## config.mk

```make
export PLATFORM = asap7
export DESIGN_NAME = skeletonize_param_flat
export DESIGN_NICKNAME = d
export VERILOG_FILES = /design/src/rtl/skeletonize_param_if.sv /design/src/rtl/skeletonize_param.sv /design/src/flat_wrapper.sv
export SDC_FILE = /design/constraint.sdc
export NUM_CORES = 1
export LEC_CHECK = 0
export ABC_CLOCK_PERIOD_IN_PS = 530
export BUFFER_PORTS_ARGS = -buffer_cell BUFx4_ASAP7_75t_R
export CORE_MARGIN = 0.75
export CORE_UTILIZATION = 50
export CORNER = BC
export CTS_CLUSTER_DIAMETER = 20
export DETAILED_ROUTE_END_ITERATION = 8
export GPL_TIMING_DRIVEN = 0
export PLACE_DENSITY = 0.7
export SKIP_CTS_REPAIR_TIMING = 1
export SYNTH_ARGS = -nofsm -noshare
export SYNTH_HDL_FRONTEND = slang
export SYNTH_SLANG_ARGS = --single-unit
```

## constraint.sdc

```tcl
# times in ps, capacitances in fF
create_clock -name clk -period 530 [get_ports clk]
set_input_delay 159 -clock clk [delete_from_list [all_inputs] [get_ports clk]]
set_output_delay 159 -clock clk [all_outputs]
set_load 1 [all_outputs]
```

## src/rtl/skeletonize_param_if.sv

```systemverilog
// ----------------------------------------------------------------------------
// skeletonize_param_if
//   Video-in / line-report bundle for the laser-line skeletoniser.
//   Source side (master) drives the pixel stream and sync bits. Skeletoniser
//   side (slave) returns the per-line report.
//
//   fvh_in      3        {field, vsync, hsync}
//   dv_in       1        pixel valid
//   px_in       PX_W     pixel value
//   current_row ROW_W    row index of the reported line
//   midpoint2   COL_W+1  start+end of the winning run (centre x2)
//   run_len     COL_W    winning run length
//   found       1        a qualifying run existed
//   row_done    1        one-cycle report strobe
// ----------------------------------------------------------------------------
interface skeletonize_param_if #(
    parameter int PX_W  = 8,
    parameter int COL_W = 11,
    parameter int ROW_W = 11
);
    logic [2:0]       fvh_in;
    logic             dv_in;
    logic [PX_W-1:0]  px_in;
    logic [ROW_W-1:0] current_row;
    logic [COL_W:0]   midpoint2;
    logic [COL_W-1:0] run_len;
    logic             found;
    logic             row_done;

    modport master (
        output fvh_in, dv_in, px_in,
        input  current_row, midpoint2, run_len, found, row_done
    );

    modport slave (
        input  fvh_in, dv_in, px_in,
        output current_row, midpoint2, run_len, found, row_done
    );
endinterface

```

## src/rtl/skeletonize_param.sv

```systemverilog
// ----------------------------------------------------------------------------
// skeletonize_param
//   Laser-line skeletoniser. Thresholds each valid pixel, bridges short dark
//   gaps inside a bright run, and reports per line the longest run's centre
//   (x2, half-pixel resolution), its length and a found flag.
//
//   clk      in   system clock
//   reset_n  in   asynchronous reset, active low
//   vid      slave side of skeletonize_param_if (pixel stream in, report out)
//
//   state    | meaning
//   ---------+-------------------------------------------------------------
//   ST_DARK  | no run open; waiting for a bright pixel
//   ST_RUN   | run open, last valid pixel was bright
//   ST_GAP   | run open, inside a dark gap of gap_q pixels (not yet closed)
// ----------------------------------------------------------------------------
module skeletonize_param #(
    parameter int PX_W      = 8,
    parameter int THRESH    = 128,
    parameter int COL_W     = 11,
    parameter int ROW_W     = 11,
    parameter int NOISE_TOL = 3,
    parameter int MIN_RUN   = 2
) (
    input  logic                 clk,
    input  logic                 reset_n,
    skeletonize_param_if.slave   vid
);

    localparam int GAP_W = (NOISE_TOL < 1) ? 1 : $clog2(NOISE_TOL + 1);

    localparam logic [GAP_W-1:0] GAP_MAX = GAP_W'(NOISE_TOL);
    localparam logic [COL_W-1:0] MIN_LEN = COL_W'(MIN_RUN);
    localparam logic [COL_W-1:0] COL_MAX = '1;
    localparam logic [PX_W-1:0]  THR     = PX_W'(THRESH);

    typedef enum logic [1:0] {
        ST_DARK = 2'd0,
        ST_RUN  = 2'd1,
        ST_GAP  = 2'd2
    } state_t;

    state_t           state_q, state_d;
    logic [2:0]       last_fvh_q;
    logic [COL_W-1:0] col_q, col_d;
    logic [COL_W-1:0] run_start_q, run_start_d;
    logic [COL_W-1:0] run_end_q, run_end_d;
    logic [GAP_W-1:0] gap_q, gap_d;
    logic [COL_W-1:0] best_len_q, best_len_d;
    logic [COL_W:0]   best_sum_q, best_sum_d;
    logic             in_line_q, in_line_d;
    logic [ROW_W-1:0] row_q, row_d;

    logic [ROW_W-1:0] cur_row_q, cur_row_d;
    logic [COL_W:0]   mid2_q, mid2_d;
    logic [COL_W-1:0] run_len_q, run_len_d;
    logic             found_q, found_d;
    logic             row_done_q, row_done_d;

    logic             new_frame;
    logic             new_line;
    logic             bright;
    logic             run_open;
    logic [COL_W-1:0] open_len;
    logic [COL_W:0]   open_sum;
    logic             open_cand;
    logic [COL_W-1:0] final_len;
    logic [COL_W:0]   final_sum;

    // The field bit travels with the sync bits but this stage has no use for it.
    logic             unused_field;
    assign unused_field = last_fvh_q[2];

    assign new_frame = vid.fvh_in[1] & ~last_fvh_q[1];
    assign new_line  = vid.fvh_in[0] & ~last_fvh_q[0];
    assign bright    = (vid.px_in >= THR);

    // Candidate evaluation for the currently open run. Used both when a gap
    // grows too long and when the line ends with a run still open.
    assign run_open  = (state_q != ST_DARK);
    assign open_len  = run_end_q - run_start_q + COL_W'(1);
    assign open_sum  = {1'b0, run_start_q} + {1'b0, run_end_q};
    assign open_cand = (open_len >= MIN_LEN) && (open_len > best_len_q);

    assign final_len = (run_open && open_cand) ? open_len : best_len_q;
    assign final_sum = (run_open && open_cand) ? open_sum : best_sum_q;

    always_ff @(posedge clk or negedge reset_n) begin
        if (!reset_n) begin
            state_q     <= ST_DARK;
            last_fvh_q  <= '0;
            col_q       <= '0;
            run_start_q <= '0;
            run_end_q   <= '0;
            gap_q       <= '0;
            best_len_q  <= '0;
            best_sum_q  <= '0;
            in_line_q   <= 1'b0;
            row_q       <= '0;
            cur_row_q   <= '0;
            mid2_q      <= '0;
            run_len_q   <= '0;
            found_q     <= 1'b0;
            row_done_q  <= 1'b0;
        end else begin
            state_q     <= state_d;
            last_fvh_q  <= vid.fvh_in;
            col_q       <= col_d;
            run_start_q <= run_start_d;
            run_end_q   <= run_end_d;
            gap_q       <= gap_d;
            best_len_q  <= best_len_d;
            best_sum_q  <= best_sum_d;
            in_line_q   <= in_line_d;
            row_q       <= row_d;
            cur_row_q   <= cur_row_d;
            mid2_q      <= mid2_d;
            run_len_q   <= run_len_d;
            found_q     <= found_d;
            row_done_q  <= row_done_d;
        end
    end

    always_comb begin
        state_d     = state_q;
        col_d       = col_q;
        run_start_d = run_start_q;
        run_end_d   = run_end_q;
        gap_d       = gap_q;
        best_len_d  = best_len_q;
        best_sum_d  = best_sum_q;
        in_line_d   = in_line_q;
        row_d       = row_q;
        cur_row_d   = cur_row_q;
        mid2_d      = mid2_q;
        run_len_d   = run_len_q;
        found_d     = found_q;
        row_done_d  = 1'b0;

        if (new_frame) begin
            // Open line is dropped silently; a coincident hsync edge opens line 0.
            row_d       = '0;
            in_line_d   = new_line;
            state_d     = ST_DARK;
            col_d       = '0;
            run_start_d = '0;
            run_end_d   = '0;
            gap_d       = '0;
            best_len_d  = '0;
            best_sum_d  = '0;
        end else if (new_line) begin
            if (in_line_q) begin
                row_done_d = 1'b1;
                cur_row_d  = row_q;
                found_d    = (final_len != '0);
                mid2_d     = (final_len != '0) ? final_sum : '0;
                run_len_d  = final_len;
                row_d      = row_q + ROW_W'(1);
            end
            in_line_d   = 1'b1;
            state_d     = ST_DARK;
            col_d       = '0;
            run_start_d = '0;
            run_end_d   = '0;
            gap_d       = '0;
            best_len_d  = '0;
            best_sum_d  = '0;
        end else if (vid.dv_in) begin
            if (col_q != COL_MAX) begin
                col_d = col_q + COL_W'(1);
            end
            unique case (state_q)
                ST_DARK: begin
                    if (bright) begin
                        state_d     = ST_RUN;
                        run_start_d = col_q;
                        run_end_d   = col_q;
                    end
                end
                ST_RUN: begin
                    if (bright) begin
                        run_end_d = col_q;
                    end else begin
                        state_d = ST_GAP;
                        gap_d   = GAP_W'(1);
                    end
                end
                ST_GAP: begin
                    if (bright) begin
                        state_d   = ST_RUN;
                        run_end_d = col_q;
                    end else if (gap_q < GAP_MAX) begin
                        gap_d = gap_q + GAP_W'(1);
                    end else begin
                        // Gap exceeded tolerance: run ends at the last bright column.
                        state_d = ST_DARK;
                        if (open_cand) begin
                            best_len_d = open_len;
                            best_sum_d = open_sum;
                        end
                    end
                end
                default: begin
                    state_d = ST_DARK;
                end
            endcase
        end
    end

    assign vid.current_row = cur_row_q;
    assign vid.midpoint2   = mid2_q;
    assign vid.run_len     = run_len_q;
    assign vid.found       = found_q;
    assign vid.row_done    = row_done_q;

endmodule
```

## src/flat_wrapper.sv

```systemverilog
// flat-port wrapper written by rule: the top's interface ports become plain ports
module skeletonize_param_flat 
#(
    parameter int PX_W      = 8,
    parameter int THRESH    = 128,
    parameter int COL_W     = 11,
    parameter int ROW_W     = 11,
    parameter int NOISE_TOL = 3,
    parameter int MIN_RUN   = 2
)
  (clk, reset_n, vid_fvh_in, vid_dv_in, vid_px_in, vid_current_row, vid_midpoint2, vid_run_len, vid_found, vid_row_done);
  skeletonize_param_if #(.PX_W(PX_W), .COL_W(COL_W), .ROW_W(ROW_W)) vid_i ();
  input  logic clk;
  input  logic reset_n;
  input wire logic [$bits(vid_i.fvh_in)-1:0] vid_fvh_in;
  input wire logic [$bits(vid_i.dv_in)-1:0] vid_dv_in;
  input wire logic [$bits(vid_i.px_in)-1:0] vid_px_in;
  output wire logic [$bits(vid_i.current_row)-1:0] vid_current_row;
  output wire logic [$bits(vid_i.midpoint2)-1:0] vid_midpoint2;
  output wire logic [$bits(vid_i.run_len)-1:0] vid_run_len;
  output wire logic [$bits(vid_i.found)-1:0] vid_found;
  output wire logic [$bits(vid_i.row_done)-1:0] vid_row_done;
  assign vid_i.fvh_in = vid_fvh_in;
  assign vid_i.dv_in = vid_dv_in;
  assign vid_i.px_in = vid_px_in;
  assign vid_current_row = vid_i.current_row;
  assign vid_midpoint2 = vid_i.midpoint2;
  assign vid_run_len = vid_i.run_len;
  assign vid_found = vid_i.found;
  assign vid_row_done = vid_i.row_done;
  skeletonize_param #(.PX_W(PX_W), .THRESH(THRESH), .COL_W(COL_W), .ROW_W(ROW_W), .NOISE_TOL(NOISE_TOL), .MIN_RUN(MIN_RUN)) u_core (.clk(clk), .reset_n(reset_n), .vid(vid_i));
endmodule
```

==> flow_summary.toml, run 1 <==
[pwr]
power-per-cell-area_mw_per_mm2 = 9760
total_leakage_power_nw = 66.9
power.clock.fraction_pct = 15.4
sequentialPowerShare_pct = 26.3
worst_ir_drop_vdd_uv = 2870
p_int_uw = 686
power.share.switching_pct = 42.2
combPwrFrac_pct = 58.2
p_switching_uw = 501

[die]
top_level_ports = 50
std_cell_core_area_um2 = 213
std_cell_rows = 54
floorplan.die.width_um = 16.1
die_area_um2 = 261
floorplan.initialDensity_pct = 50.2
fp.dieH_um = 16.1

[setup_path]
critPathSlowestCell = "FAx1_ASAP7_75t_R"
worstSetupPathDepth = 15
sort_of_element_at_the_end_of_the_critical_path = "flip-flop"
critical-path-max-stage-delay_ps = 69
critical_path.cell_chain = "XOR2x2 -> AND3x1 -> FAx1 -> INVx1 -> OR3x1 -> OR4x1 -> OR5x1 -> OA31x2 -> OA211x2 -> BUFx6f -> BUFx12f -> NAND2x2 -> AO22x2 -> BUFx6f -> OA21x2"
crit_buf_inv = 4
worst_r2r_endpoint = "u_core.vid.midpoint2[7]"
timing.critical_path.max_delay_family = "simple AND/OR/NAND/NOR gates"
setup.reg_to_reg.worst_slack_ps = 71
required_ps = 569
ff2ff_path_depth = 15
critical_path_arrival_ps = 498
startpoint = "u_core.run_end_q[1]"
worst_setup_path_endpoint = "u_core.vid.midpoint2[7]"
worst_setup_sp_type = "flip-flop"
critical-path-top-cell-by-count = "BUFx6f_ASAP7_75t_R"
path_max_fanout = 10
worstReg2RegStart = "u_core.run_end_q[1]"
timing.setup.critical_path_class = "reg2reg"

[place]
finalWeightedCongestion = 0.564
io_buffer_count = 40
pre_cts_ws_ps = 73.6
dpl-instance-area_um2 = 119
dpl.hpwl_um = 1510

[global_route]
grtUsageTotal_pct = 9.36
vias_in_the_first_global_route = 6305
grt_remaining_overflow = 0
grt_max_degree = 111
grt_pass1_wl_um = 3160

[clocking]
ctsLongestPathBuffers = 2
clock_sinks = 110
cts_tree = "built"
ctsRootBufferMaster = "BUFx4_ASAP7_75t_R"
clock_network_latency_to_the_later_pin_of_the_worst_skew_pair_ps = 53
cts.htree.levels = 3
clock_buffers_created_by_tritoncts = 9
clk_transition_reported_paths_ps = 29

[route]
routed_wl_um = 1960
drt_drc_violations_left = 0
drtIter0Drc = 214
postRouteAntennaNets = 0
firstDrtPassIters = 4
avgViaCountPerCell = 6.95
vias = 7108
routedWlPerCell_um = 1.91

[timing]
maxSlewViolCount = 0
max_slew_margin_pct = 2.36
min_period_ps = 459
finalSetupTns_ps = 0
tightestPinTransition_ps = 312
period_share_pct = 86.7
fin_skew_ps = 5.76
post-route-worst-setup-slack_ps = 70.7
grt_setup_unrepaired = "no"
finalHoldViolations = 0
maxClockFrequency_ghz = 2.18
setup_viol = 0

[flow_run]
max-cap-violations = 0

[synth]
syn_inst = 749
synth.cell_area_um2 = 107
synthesis.area_per_instance_um2 = 0.143
yosys.cell_types.count = 52
ys_warn_count = 1
async_reset_ff_share_pct = 100
ys_seq_area_share_pct = 38.9
yosys_most_used_dff = "DFFASRHQNx1_ASAP7_75t_R"
synth_seq_cells = 110

[worst_hold_path]
hold_path_depth = 1
hold_crit_path_type = "reg2reg"

[layout]
area.sequential_um2 = 41.7
insertedDiodeCount = 0
area_delta_synth_final_pct = 13.6
layout.core_utilization_pct = 57.1
n_fill_cell = 1155
post-route-cell-area_um2 = 122
multi_input_comb_area_um2 = 56.9
drive_gt1_share_pct = 37.6
final_nets = 928

[run_status]
status = "complete, no violations"
[layout make-up]
cell class,instances,area share [%]
buffer,47,3.84
multi-input combinational,505,46.8
timing repair buffer,40,3.35
sequential,110,34.3
tap,108,2.59
clock inverter,7,1.35
clock buffer,9,0.754
inverter,86,3.14
tie,110,3.95
[logic make-up (layout without fill, tap and decap cells)]
group,count (synthesis),in the layout,share of synthesized area (%)
adder cells (fa/ha/maj),21,21,2.91
XOR/XNOR,46,46,7.02
other,1,110,0.0408
flip-flops,110,110,38.9
buffers and inverters,133,189,7.93
AO/OA/AOI/OAI,198,198,22.4
AND/OR/NAND/NOR,240,240,20.7
[cells in the mapped netlist, types with 6 or more instances]
| library cell | n | area, um2 |
|---|---|---|
| AND2x2_ASAP7_75t_R | 39 | 3.41 |
| AND3x1_ASAP7_75t_R | 15 | 1.31 |
| AND5x1_ASAP7_75t_R | 7 | 0.816 |
| AO21x1_ASAP7_75t_R | 29 | 2.54 |
| AO21x2_ASAP7_75t_R | 7 | 0.714 |
| BUFx2_ASAP7_75t_R | 29 | 2.11 |
| BUFx3_ASAP7_75t_R | 6 | 0.525 |
| BUFx6f_ASAP7_75t_R | 7 | 1.02 |
| DFFASRHQNx1_ASAP7_75t_R | 110 | 41.7 |
| INVx1_ASAP7_75t_R | 82 | 3.59 |
| MAJx2_ASAP7_75t_R | 16 | 2.10 |
| NAND2x1_ASAP7_75t_R | 64 | 5.60 |
| NOR2x1_ASAP7_75t_R | 23 | 2.01 |
| OA211x2_ASAP7_75t_R | 48 | 5.60 |
| OA21x2_ASAP7_75t_R | 40 | 4.08 |
| OA31x2_ASAP7_75t_R | 12 | 2.62 |
| OAI21x1_ASAP7_75t_R | 35 | 4.08 |
| OR2x2_ASAP7_75t_R | 23 | 2.01 |
| OR3x1_ASAP7_75t_R | 47 | 4.11 |
| XNOR2x1_ASAP7_75t_R | 8 | 1.40 |
| XNOR2x2_ASAP7_75t_R | 21 | 3.37 |
| XOR2x2_ASAP7_75t_R | 15 | 2.41 |
[worst min path at each step]
stage                          start                    end  slack [ps]
3_5_place_dp   u_core.vid.run_len[1]  u_core.vid.run_len[1]          40
6_report       u_core.vid.run_len[0]  u_core.vid.run_len[0]          40
2_1_floorplan  u_core.vid.run_len[1]  u_core.vid.run_len[1]          38
5_1_grt        u_core.vid.run_len[0]  u_core.vid.run_len[0]          41
4_1_cts        u_core.vid.run_len[1]  u_core.vid.run_len[1]          40
3_3_place_gp   u_core.vid.run_len[0]  u_core.vid.run_len[0]          39
[through the flow]
step | total power [mW] | hold slack (ps) | instances
floorplan | 0.883 | 38.0 | 858
CTS | 1.19 | 40.1 | 1022
finish | 1.19 | 40.4 | 1022
global placement | 1.01 | 39.3 | 1006
global route | 1.23 | 41.2 | 1022
detailed placement | 1.01 | 39.6 | 1006
[worst reg2reg max path, stage delays in order (launching register included)]
cell and delay (ps):
DFFASRHQNx1_ASAP7_75t_R 58, XOR2x2_ASAP7_75t_R 32, AND3x1_ASAP7_75t_R 22, FAx1_ASAP7_75t_R 70, INVx1_ASAP7_75t_R 31, OR3x1_ASAP7_75t_R 27
OR4x1_ASAP7_75t_R 26, OR5x1_ASAP7_75t_R 32, OA31x2_ASAP7_75t_R 19, OA211x2_ASAP7_75t_R 26, BUFx6f_ASAP7_75t_R 16, BUFx12f_ASAP7_75t_R 17
NAND2x2_ASAP7_75t_R 10, AO22x2_ASAP7_75t_R 21, BUFx6f_ASAP7_75t_R 19, OA21x2_ASAP7_75t_R 19
[sequential cells by signal, indices dropped and copies added (netlist names)]
register                count
u_core.best_len_q          11
u_core.vid.row_done         1
u_core.vid.current_row     11
u_core.best_sum_q          12
u_core.vid.found            1
u_core.in_line_q            1
u_core.vid.run_len         11
u_core.run_end_q           11
u_core.row_q               11
u_core.gap_q                2
u_core.run_start_q         11
u_core.col_q               11
u_core.vid.midpoint2       12
u_core.last_fvh_q           2
u_core.state_q              2
[power by group through the flow]
stage,sequential (mW),combinational [mW],clock [mW]
6_report,0.313,0.692,0.183
5_1_grt,0.316,0.722,0.195
4_1_cts,0.313,0.693,0.186
3_5_place_dp,0.320,0.692,0
3_3_place_gp,0.320,0.689,0
2_1_floorplan,0.315,0.568,0
[metal layers]
metal	track usage (%)	vias up	wire [um]	part of all wire (%)
M1	-	2730	-	-
M2	22.7	4082	786	40
M3	19.2	262	1020	52
M4	1.79	34	117	6.0
M5	1.96	0	33	1.7
M6	0	0	0	0
M7	0	-	0	0
[layout by cell type (no fill, tap or decap), types with 8 or more instances in the layout]
master | netlist | layout
DFFASRHQNx1_ASAP7_75t_R | 110 | 110
XOR2x2_ASAP7_75t_R | 15 | 15
OA31x2_ASAP7_75t_R | 12 | 12
INVx1_ASAP7_75t_R | 82 | 82
AND2x2_ASAP7_75t_R | 39 | 39
XNOR2x1_ASAP7_75t_R | 8 | 8
AO21x1_ASAP7_75t_R | 29 | 29
OAI21x1_ASAP7_75t_R | 35 | 35
NAND2x1_ASAP7_75t_R | 64 | 64
AND3x1_ASAP7_75t_R | 15 | 15
BUFx4_ASAP7_75t_R | 0 | 49
OA21x2_ASAP7_75t_R | 40 | 40
XNOR2x2_ASAP7_75t_R | 21 | 21
NOR2x1_ASAP7_75t_R | 23 | 23
MAJx2_ASAP7_75t_R | 16 | 16
OR2x2_ASAP7_75t_R | 23 | 23
OA211x2_ASAP7_75t_R | 48 | 48
OR3x1_ASAP7_75t_R | 47 | 47
BUFx2_ASAP7_75t_R | 29 | 29
TIEHIx1_ASAP7_75t_R | 1 | 110
Note: power is estimated with default switching activity, not from simulation.
==> run 2: changes to the inputs <==
--- a/config.mk
+++ b/config.mk
@@ -5,15 +5,15 @@
 export SDC_FILE = /design/constraint.sdc
 export NUM_CORES = 1
 export LEC_CHECK = 0
+export ABC_AREA = 1
 export ABC_CLOCK_PERIOD_IN_PS = 530
 export BUFFER_PORTS_ARGS = -buffer_cell BUFx4_ASAP7_75t_R
-export CORE_MARGIN = 0.75
-export CORE_UTILIZATION = 50
+export CORE_UTILIZATION = 62
 export CORNER = BC
 export CTS_CLUSTER_DIAMETER = 20
 export DETAILED_ROUTE_END_ITERATION = 8
 export GPL_TIMING_DRIVEN = 0
-export PLACE_DENSITY = 0.7
+export PLACE_DENSITY = 0.83
 export SKIP_CTS_REPAIR_TIMING = 1
 export SYNTH_ARGS = -nofsm -noshare
 export SYNTH_HDL_FRONTEND = slang
==> run 2 against run 1 <==
Global-route usage up 1.1 points. First-iteration DRC count is 35% lower. Synthesized cell count increased by 12%. Flip-flop and latch count unchanged. Sequential power is 15% lower. Hold slack got worse by 1.9 ps. Routed wire length is 3.6% lower. Sequential share of layout area is 0.082 points lower. Register-to-register slack lost 34 ps. Critical path type unchanged. Largest cell class unchanged.
==> flow_summary.toml, run 2 <==
[run_status]
status = "complete, no violations"

[global_route]
grt_pass1_wl_um = 3130
grtUsageTotal_pct = 10.4
grt_remaining_overflow = 0
vias_in_the_first_global_route = 6879
grt_max_degree = 111

[timing]
grt_setup_unrepaired = "no"
finalSetupTns_ps = 0
finalHoldViolations = 0
fin_skew_ps = 5.54
tightestPinTransition_ps = 268
post-route-worst-setup-slack_ps = 37.0
max_slew_margin_pct = 16.3
maxSlewViolCount = 0
min_period_ps = 493
maxClockFrequency_ghz = 2.03
whs_ps = 38.5
period_share_pct = 93.0
setup_viol = 0

[layout]
insertedDiodeCount = 0
area_delta_synth_final_pct = 13.2
final_instance_count_without_filler_cells = 1106
final_common_cell = "INVx1_ASAP7_75t_R"
n_fill_cell = 935
final_nets = 1024
commonest_cells_after_routing_fill_and_taps_aside = "INVx1_ASAP7_75t_R (166), DFFASRHQNx1_ASAP7_75t_R (110), TIEHIx1_ASAP7_75t_R (110)"
drive_gt1_share_pct = 21.2

[synth]
synth_top_cells_by_area = "DFFASRHQNx1_ASAP7_75t_R (39%), INVx1_ASAP7_75t_R (6.7%), NOR2x1_ASAP7_75t_R (6.7%), AO21x1_ASAP7_75t_R (6.0%), AOI21x1_ASAP7_75t_R (5.3%)"
synth_seq_cells = 110
synth_top_cell_area_share_pct = 38.7
yosys.cell_types.count = 36
syn_inst = 842
async_reset_ff_share_pct = 100
ys_seq_area_share_pct = 38.7
cell_taking_the_most_area_after_synthesis = "DFFASRHQNx1_ASAP7_75t_R"
synthesis.area_per_instance_um2 = 0.128
ys_warn_count = 1
yosys_most_used_dff = "DFFASRHQNx1_ASAP7_75t_R"
yosysMostFrequentCell = "INVx1_ASAP7_75t_R"
synth_commonest_cells = "INVx1_ASAP7_75t_R (166), DFFASRHQNx1_ASAP7_75t_R (110), NOR2x1_ASAP7_75t_R (83)"
synth.cell_area_um2 = 108

[pwr]
combPwrFrac_pct = 68.5
p_switching_uw = 760
sequentialPowerShare_pct = 18.5
pwr_total_mw = 1.44
power.share.switching_pct = 53.0
power-per-cell-area_mw_per_mm2 = 11800
worst_ir_drop_vdd_uv = 4950
total_leakage_power_nw = 64.7
power.clock.fraction_pct = 13.0
p_int_uw = 675

[clocking]
cts.htree.levels = 3
ctsRootBufferMaster = "BUFx4_ASAP7_75t_R"
cts_tree = "built"
clock_buffers_created_by_tritoncts = 9
clk_transition_reported_paths_ps = 27
clock_sinks = 110
ctsLongestPathBuffers = 2
clock_network_latency_to_the_later_pin_of_the_worst_skew_pair_ps = 53

[route]
highest-signal-layer = "M5"
vias = 7159
avgViaCountPerCell = 6.47
drt_drc_violations_left = 0
postRouteAntennaNets = 0
wl_m4_um = 125
drtIter0Drc = 140
routed_wl_um = 1890
firstDrtPassIters = 3
wl_m3_um = 1050
m2_length_um = 667
routedWlPerCell_um = 1.70

[place]
placed_cells = 1088
pre_cts_ws_ps = 15.9
finalWeightedCongestion = 0.562
dpl.hpwl_um = 1500
io_buffer_count = 41

[worst_hold_path]
hold_crit_path_type = "reg2reg"

[setup_path]
critical-path-top-cell-by-count = "AOI21x1_ASAP7_75t_R"
critical-path-max-stage-delay_ps = 55
timing.critical_path.max_delay_family = "compound AO/OA/AOI/OAI gates"
timing.setup.critical_path_class = "reg2reg"
worst_setup_sp_type = "flip-flop"
path_max_fanout = 10
critical_path.cell_chain = "INVx2 -> NAND2x1 -> NAND2x1 -> AND2x2 -> FAx1 -> AOI21x1 -> AOI21x1 -> XOR2x2 -> XOR2x1 -> AOI21x1 -> NAND2x2 -> INVx2 -> NAND3x2 -> OAI21x1 -> AOI21x1 -> BUFx3 -> AOI21x1 -> NOR2x1 -> NOR3x1 -> NAND2x1 -> OAI21x1 -> BUFx6f -> OAI21x1"
sort_of_element_at_the_end_of_the_critical_path = "flip-flop"
required_ps = 568
critPathSlowestCell = "DFFASRHQNx1_ASAP7_75t_R"
critical_path_arrival_ps = 531
crit_buf_inv = 4

[die]
std_cell_rows = 48
std_cell_core_area_um2 = 170
fp.dieH_um = 15.2
floorplan.die.width_um = 15.2
floorplan.initialDensity_pct = 63.4
die_area_um2 = 231
top_level_ports = 50

[flow_run]
max-cap-violations = 0
[run 2: cell types whose count changed after synthesis, moves of 26 or more]
| cell | delta |
|---|---|
| AND3x1_ASAP7_75t_R | +26 |
| NOR2x1_ASAP7_75t_R | +60 |
| OA211x2_ASAP7_75t_R | -45 |
| OR3x1_ASAP7_75t_R | -47 |
| INVx1_ASAP7_75t_R | +84 |
| AOI21x1_ASAP7_75t_R | +45 |
| AO21x1_ASAP7_75t_R | +45 |
[run 2: logic make-up after synthesis]
group / Yosys count / share of synthesized area (%)
adders and majority gates: 12 / 1.80
and+or+nand+nor: 260 / 23.4
DFF: 110 / 38.7
other: 1 / 0.0406
xor gates and xnor gates: 34 / 5.10
buffers and inverters: 210 / 9.60
AOI/OAI and AO/OA: 215 / 21.4
[run 2: through the flow]
stage / instance area (um2) / util, %
after floorplan: 113 / -
after global placement: 120 / 70.3
after detailed placement: 120 / 70.3
after CTS: 122 / 71.7
after global routing: 122 / 71.8
final: 122 / 71.8
[run 2: worst paths after layout]
check | cells after the start | startpoint | slack, ps | end
min | 1 | u_core.vid.found | 39 | u_core.vid.found
max reg2reg | 23 | u_core.run_start_q[1] | 37 | u_core.vid.midpoint2[11]
min in group asynchronous | 1 | reset_n | 125 | u_core.col_q[8]
max in group asynchronous | 1 | reset_n | 323 | u_core.best_len_q[3]
max | 23 | u_core.run_start_q[1] | 37 | u_core.vid.midpoint2[11]
min reg2reg | 1 | u_core.vid.found | 39 | u_core.vid.found
[run 2: routing by layer]
layer | up-vias | global-route usage, %
M1 | 2861 | -
M2 | 3978 | 22.0
M3 | 284 | 24.0
M4 | 36 | 1.79
M5 | 0 | 2.42
M6 | 0 | 0
M7 | - | 0
[run 2: final cells by class]
type,count,area [um2],share of cell area [%]
clock buffers,11,1.33,1.09
well taps,96,2.80,2.29
multi-input cells,521,55.7,45.6
repair buffers,43,4.36,3.57
tie cells,110,4.81,3.94
plain buffers,24,1.91,1.57
inverters,186,8.44,6.92
flip-flops and latches,110,41.7,34.2
clock inverters,5,0.991,0.812
[run 2: power by group through the flow]
stage	Combinational, mW	Clock (mW)	Sequential (mW)
final	0.984	0.187	0.265
after global routing	1.03	0.197	0.267
after global placement	0.969	0	0.271
after detailed placement	0.974	0	0.272
after floorplan	0.847	0	0.270
after CTS	0.976	0.187	0.265
==> run 3: changes to the inputs <==
--- a/config.mk
+++ b/config.mk
@@ -5,7 +5,7 @@
 export SDC_FILE = /design/constraint.sdc
 export NUM_CORES = 1
 export LEC_CHECK = 0
-export ABC_AREA = 1
+export ABC_AREA = 0
 export ABC_CLOCK_PERIOD_IN_PS = 530
 export BUFFER_PORTS_ARGS = -buffer_cell BUFx4_ASAP7_75t_R
 export CORE_UTILIZATION = 62
==> run 3 against run 2 <==
Sequential share of layout area increased by 0.33 points. Final cell count decreased by 8.8%. First-iteration DRC count increased by 24%. Clock skew decreased by 0.60 ps. Count of clock-buffer cells in the layout increased by 1. Critical path depth decreased by 8. Combinational power decreased by 30%. Largest power group unchanged. Power decreased by 18%. Flip-flop and latch count unchanged. Routed wire length increased by 4.5%. Hold slack improved by 1.4 ps. Largest cell class unchanged.
==> flow_summary.toml, run 3 (synthesis gave the netlist of run 1 again) <==
[route]
routedWlPerCell_um = 1.95
drt_drc_violations_left = 0
routed_wl_um = 1970
drtIter0Drc = 174
firstDrtPassIters = 5
postRouteAntennaNets = 0
vias = 7393
avgViaCountPerCell = 7.33

[clocking]
cts.htree.levels = 3
clk_transition_reported_paths_ps = 22
clock_sinks = 110
cts_tree = "built"
ctsLongestPathBuffers = 2
clock_network_latency_to_the_later_pin_of_the_worst_skew_pair_ps = 52
clock_buffers_created_by_tritoncts = 9
ctsRootBufferMaster = "BUFx4_ASAP7_75t_R"

[setup_path]
crit_buf_inv = 4
timing.setup.critical_path_class = "reg2reg"
critical_path.cell_chain = "XOR2x2 -> AND3x1 -> FAx1 -> INVx1 -> OR3x1 -> OR4x1 -> OR5x1 -> OA31x2 -> OA211x2 -> BUFx6f -> BUFx12f -> NAND2x2 -> AO22x2 -> BUFx6f -> OA21x2"
required_ps = 568
critPathSlowestCell = "FAx1_ASAP7_75t_R"
worst_setup_sp_type = "flip-flop"
sort_of_element_at_the_end_of_the_critical_path = "flip-flop"
path_max_fanout = 10
critical-path-top-cell-by-count = "BUFx6f_ASAP7_75t_R"
critical_path_arrival_ps = 479
critical-path-max-stage-delay_ps = 60
timing.critical_path.max_delay_family = "simple AND/OR/NAND/NOR gates"

[die]
floorplan.die.width_um = 15.1
std_cell_rows = 48
floorplan.initialDensity_pct = 63.3
top_level_ports = 50
fp.dieH_um = 15.1
die_area_um2 = 229
std_cell_core_area_um2 = 169

[timing]
setup_viol = 0
max_slew_margin_pct = 23.4
finalHoldViolations = 0
fin_skew_ps = 4.94
min_period_ps = 440
period_share_pct = 83.1
tightestPinTransition_ps = 245
grt_setup_unrepaired = "no"
post-route-worst-setup-slack_ps = 89.8
maxSlewViolCount = 0
finalSetupTns_ps = 0
whs_ps = 39.9
maxClockFrequency_ghz = 2.27

[place]
finalWeightedCongestion = 0.595
dpl.hpwl_um = 1540
pre_cts_ws_ps = 97.8
io_buffer_count = 40

[global_route]
grtUsageTotal_pct = 10.7
grt_max_degree = 111
grt_remaining_overflow = 0
vias_in_the_first_global_route = 6753
grt_pass1_wl_um = 3230

[worst_hold_path]
hold_crit_path_type = "reg2reg"

[layout]
drive_gt1_share_pct = 37.6
area_delta_synth_final_pct = 12.8
commonest_cells_after_routing_fill_and_taps_aside = "DFFASRHQNx1_ASAP7_75t_R (110), TIEHIx1_ASAP7_75t_R (110), INVx1_ASAP7_75t_R (82)"
final_nets = 928
insertedDiodeCount = 0

[pwr]
total_leakage_power_nw = 66.7
power-per-cell-area_mw_per_mm2 = 9720
pwr_total_mw = 1.17
worst_ir_drop_vdd_uv = 3700

[run_status]
status = "complete, no violations"

[flow_run]
max-cap-violations = 0
run 3: metal layers:
metal	vias to the layer above	wire length, um	GRT usage, %
M7	-	0	0
M6	0	0	0
M5	0	33	2.10
M4	34	186	1.97
M3	469	1070	23.6
M2	4156	684	24.1
M1	2734	-	-
run 3: per-stage QoR:
step | area [um2] | util [%] | instances
after floorplan | 112 | - | 858
after CTS | 121 | 71.4 | 1009
final | 121 | 71.4 | 1009
after detailed placement | 119 | 70.2 | 994
after global routing | 121 | 71.4 | 1009
after global placement | 119 | 70.2 | 994
run 3: final cells by class:
class,instances,area [um2]
tie,110,4.81
timing repair buffer,40,4.08
multi-input combinational,505,56.9
clock inverter,3,0.729
sequential,110,41.7
buffer,47,4.68
clock buffer,12,1.30
fill,837,48.5
tap,96,2.80
inverter,86,3.82
run 3: path summary, 6_finish.rpt:
kind	startpoint	end	slack (ps)	cells after the start
hold / removal	u_core.vid.run_len[4]	u_core.vid.run_len[4]	40	1
setup / recovery	u_core.run_end_q[1]	u_core.vid.midpoint2[7]	90	15
hold reg to reg	u_core.vid.run_len[4]	u_core.vid.run_len[4]	40	1
max in group asynchronous	reset_n	u_core.run_end_q[6]	326	1
setup reg to reg	u_core.run_end_q[1]	u_core.vid.midpoint2[7]	90	15
min in group asynchronous	reset_n	u_core.vid.row_done	133	1
run 3: power by group:
group / switching [mW] / internal, mW
logic: 0.342 / 0.351
clock network: 0.105 / 0.0634
registers: 0.0356 / 0.277
total: 0.482 / 0.692
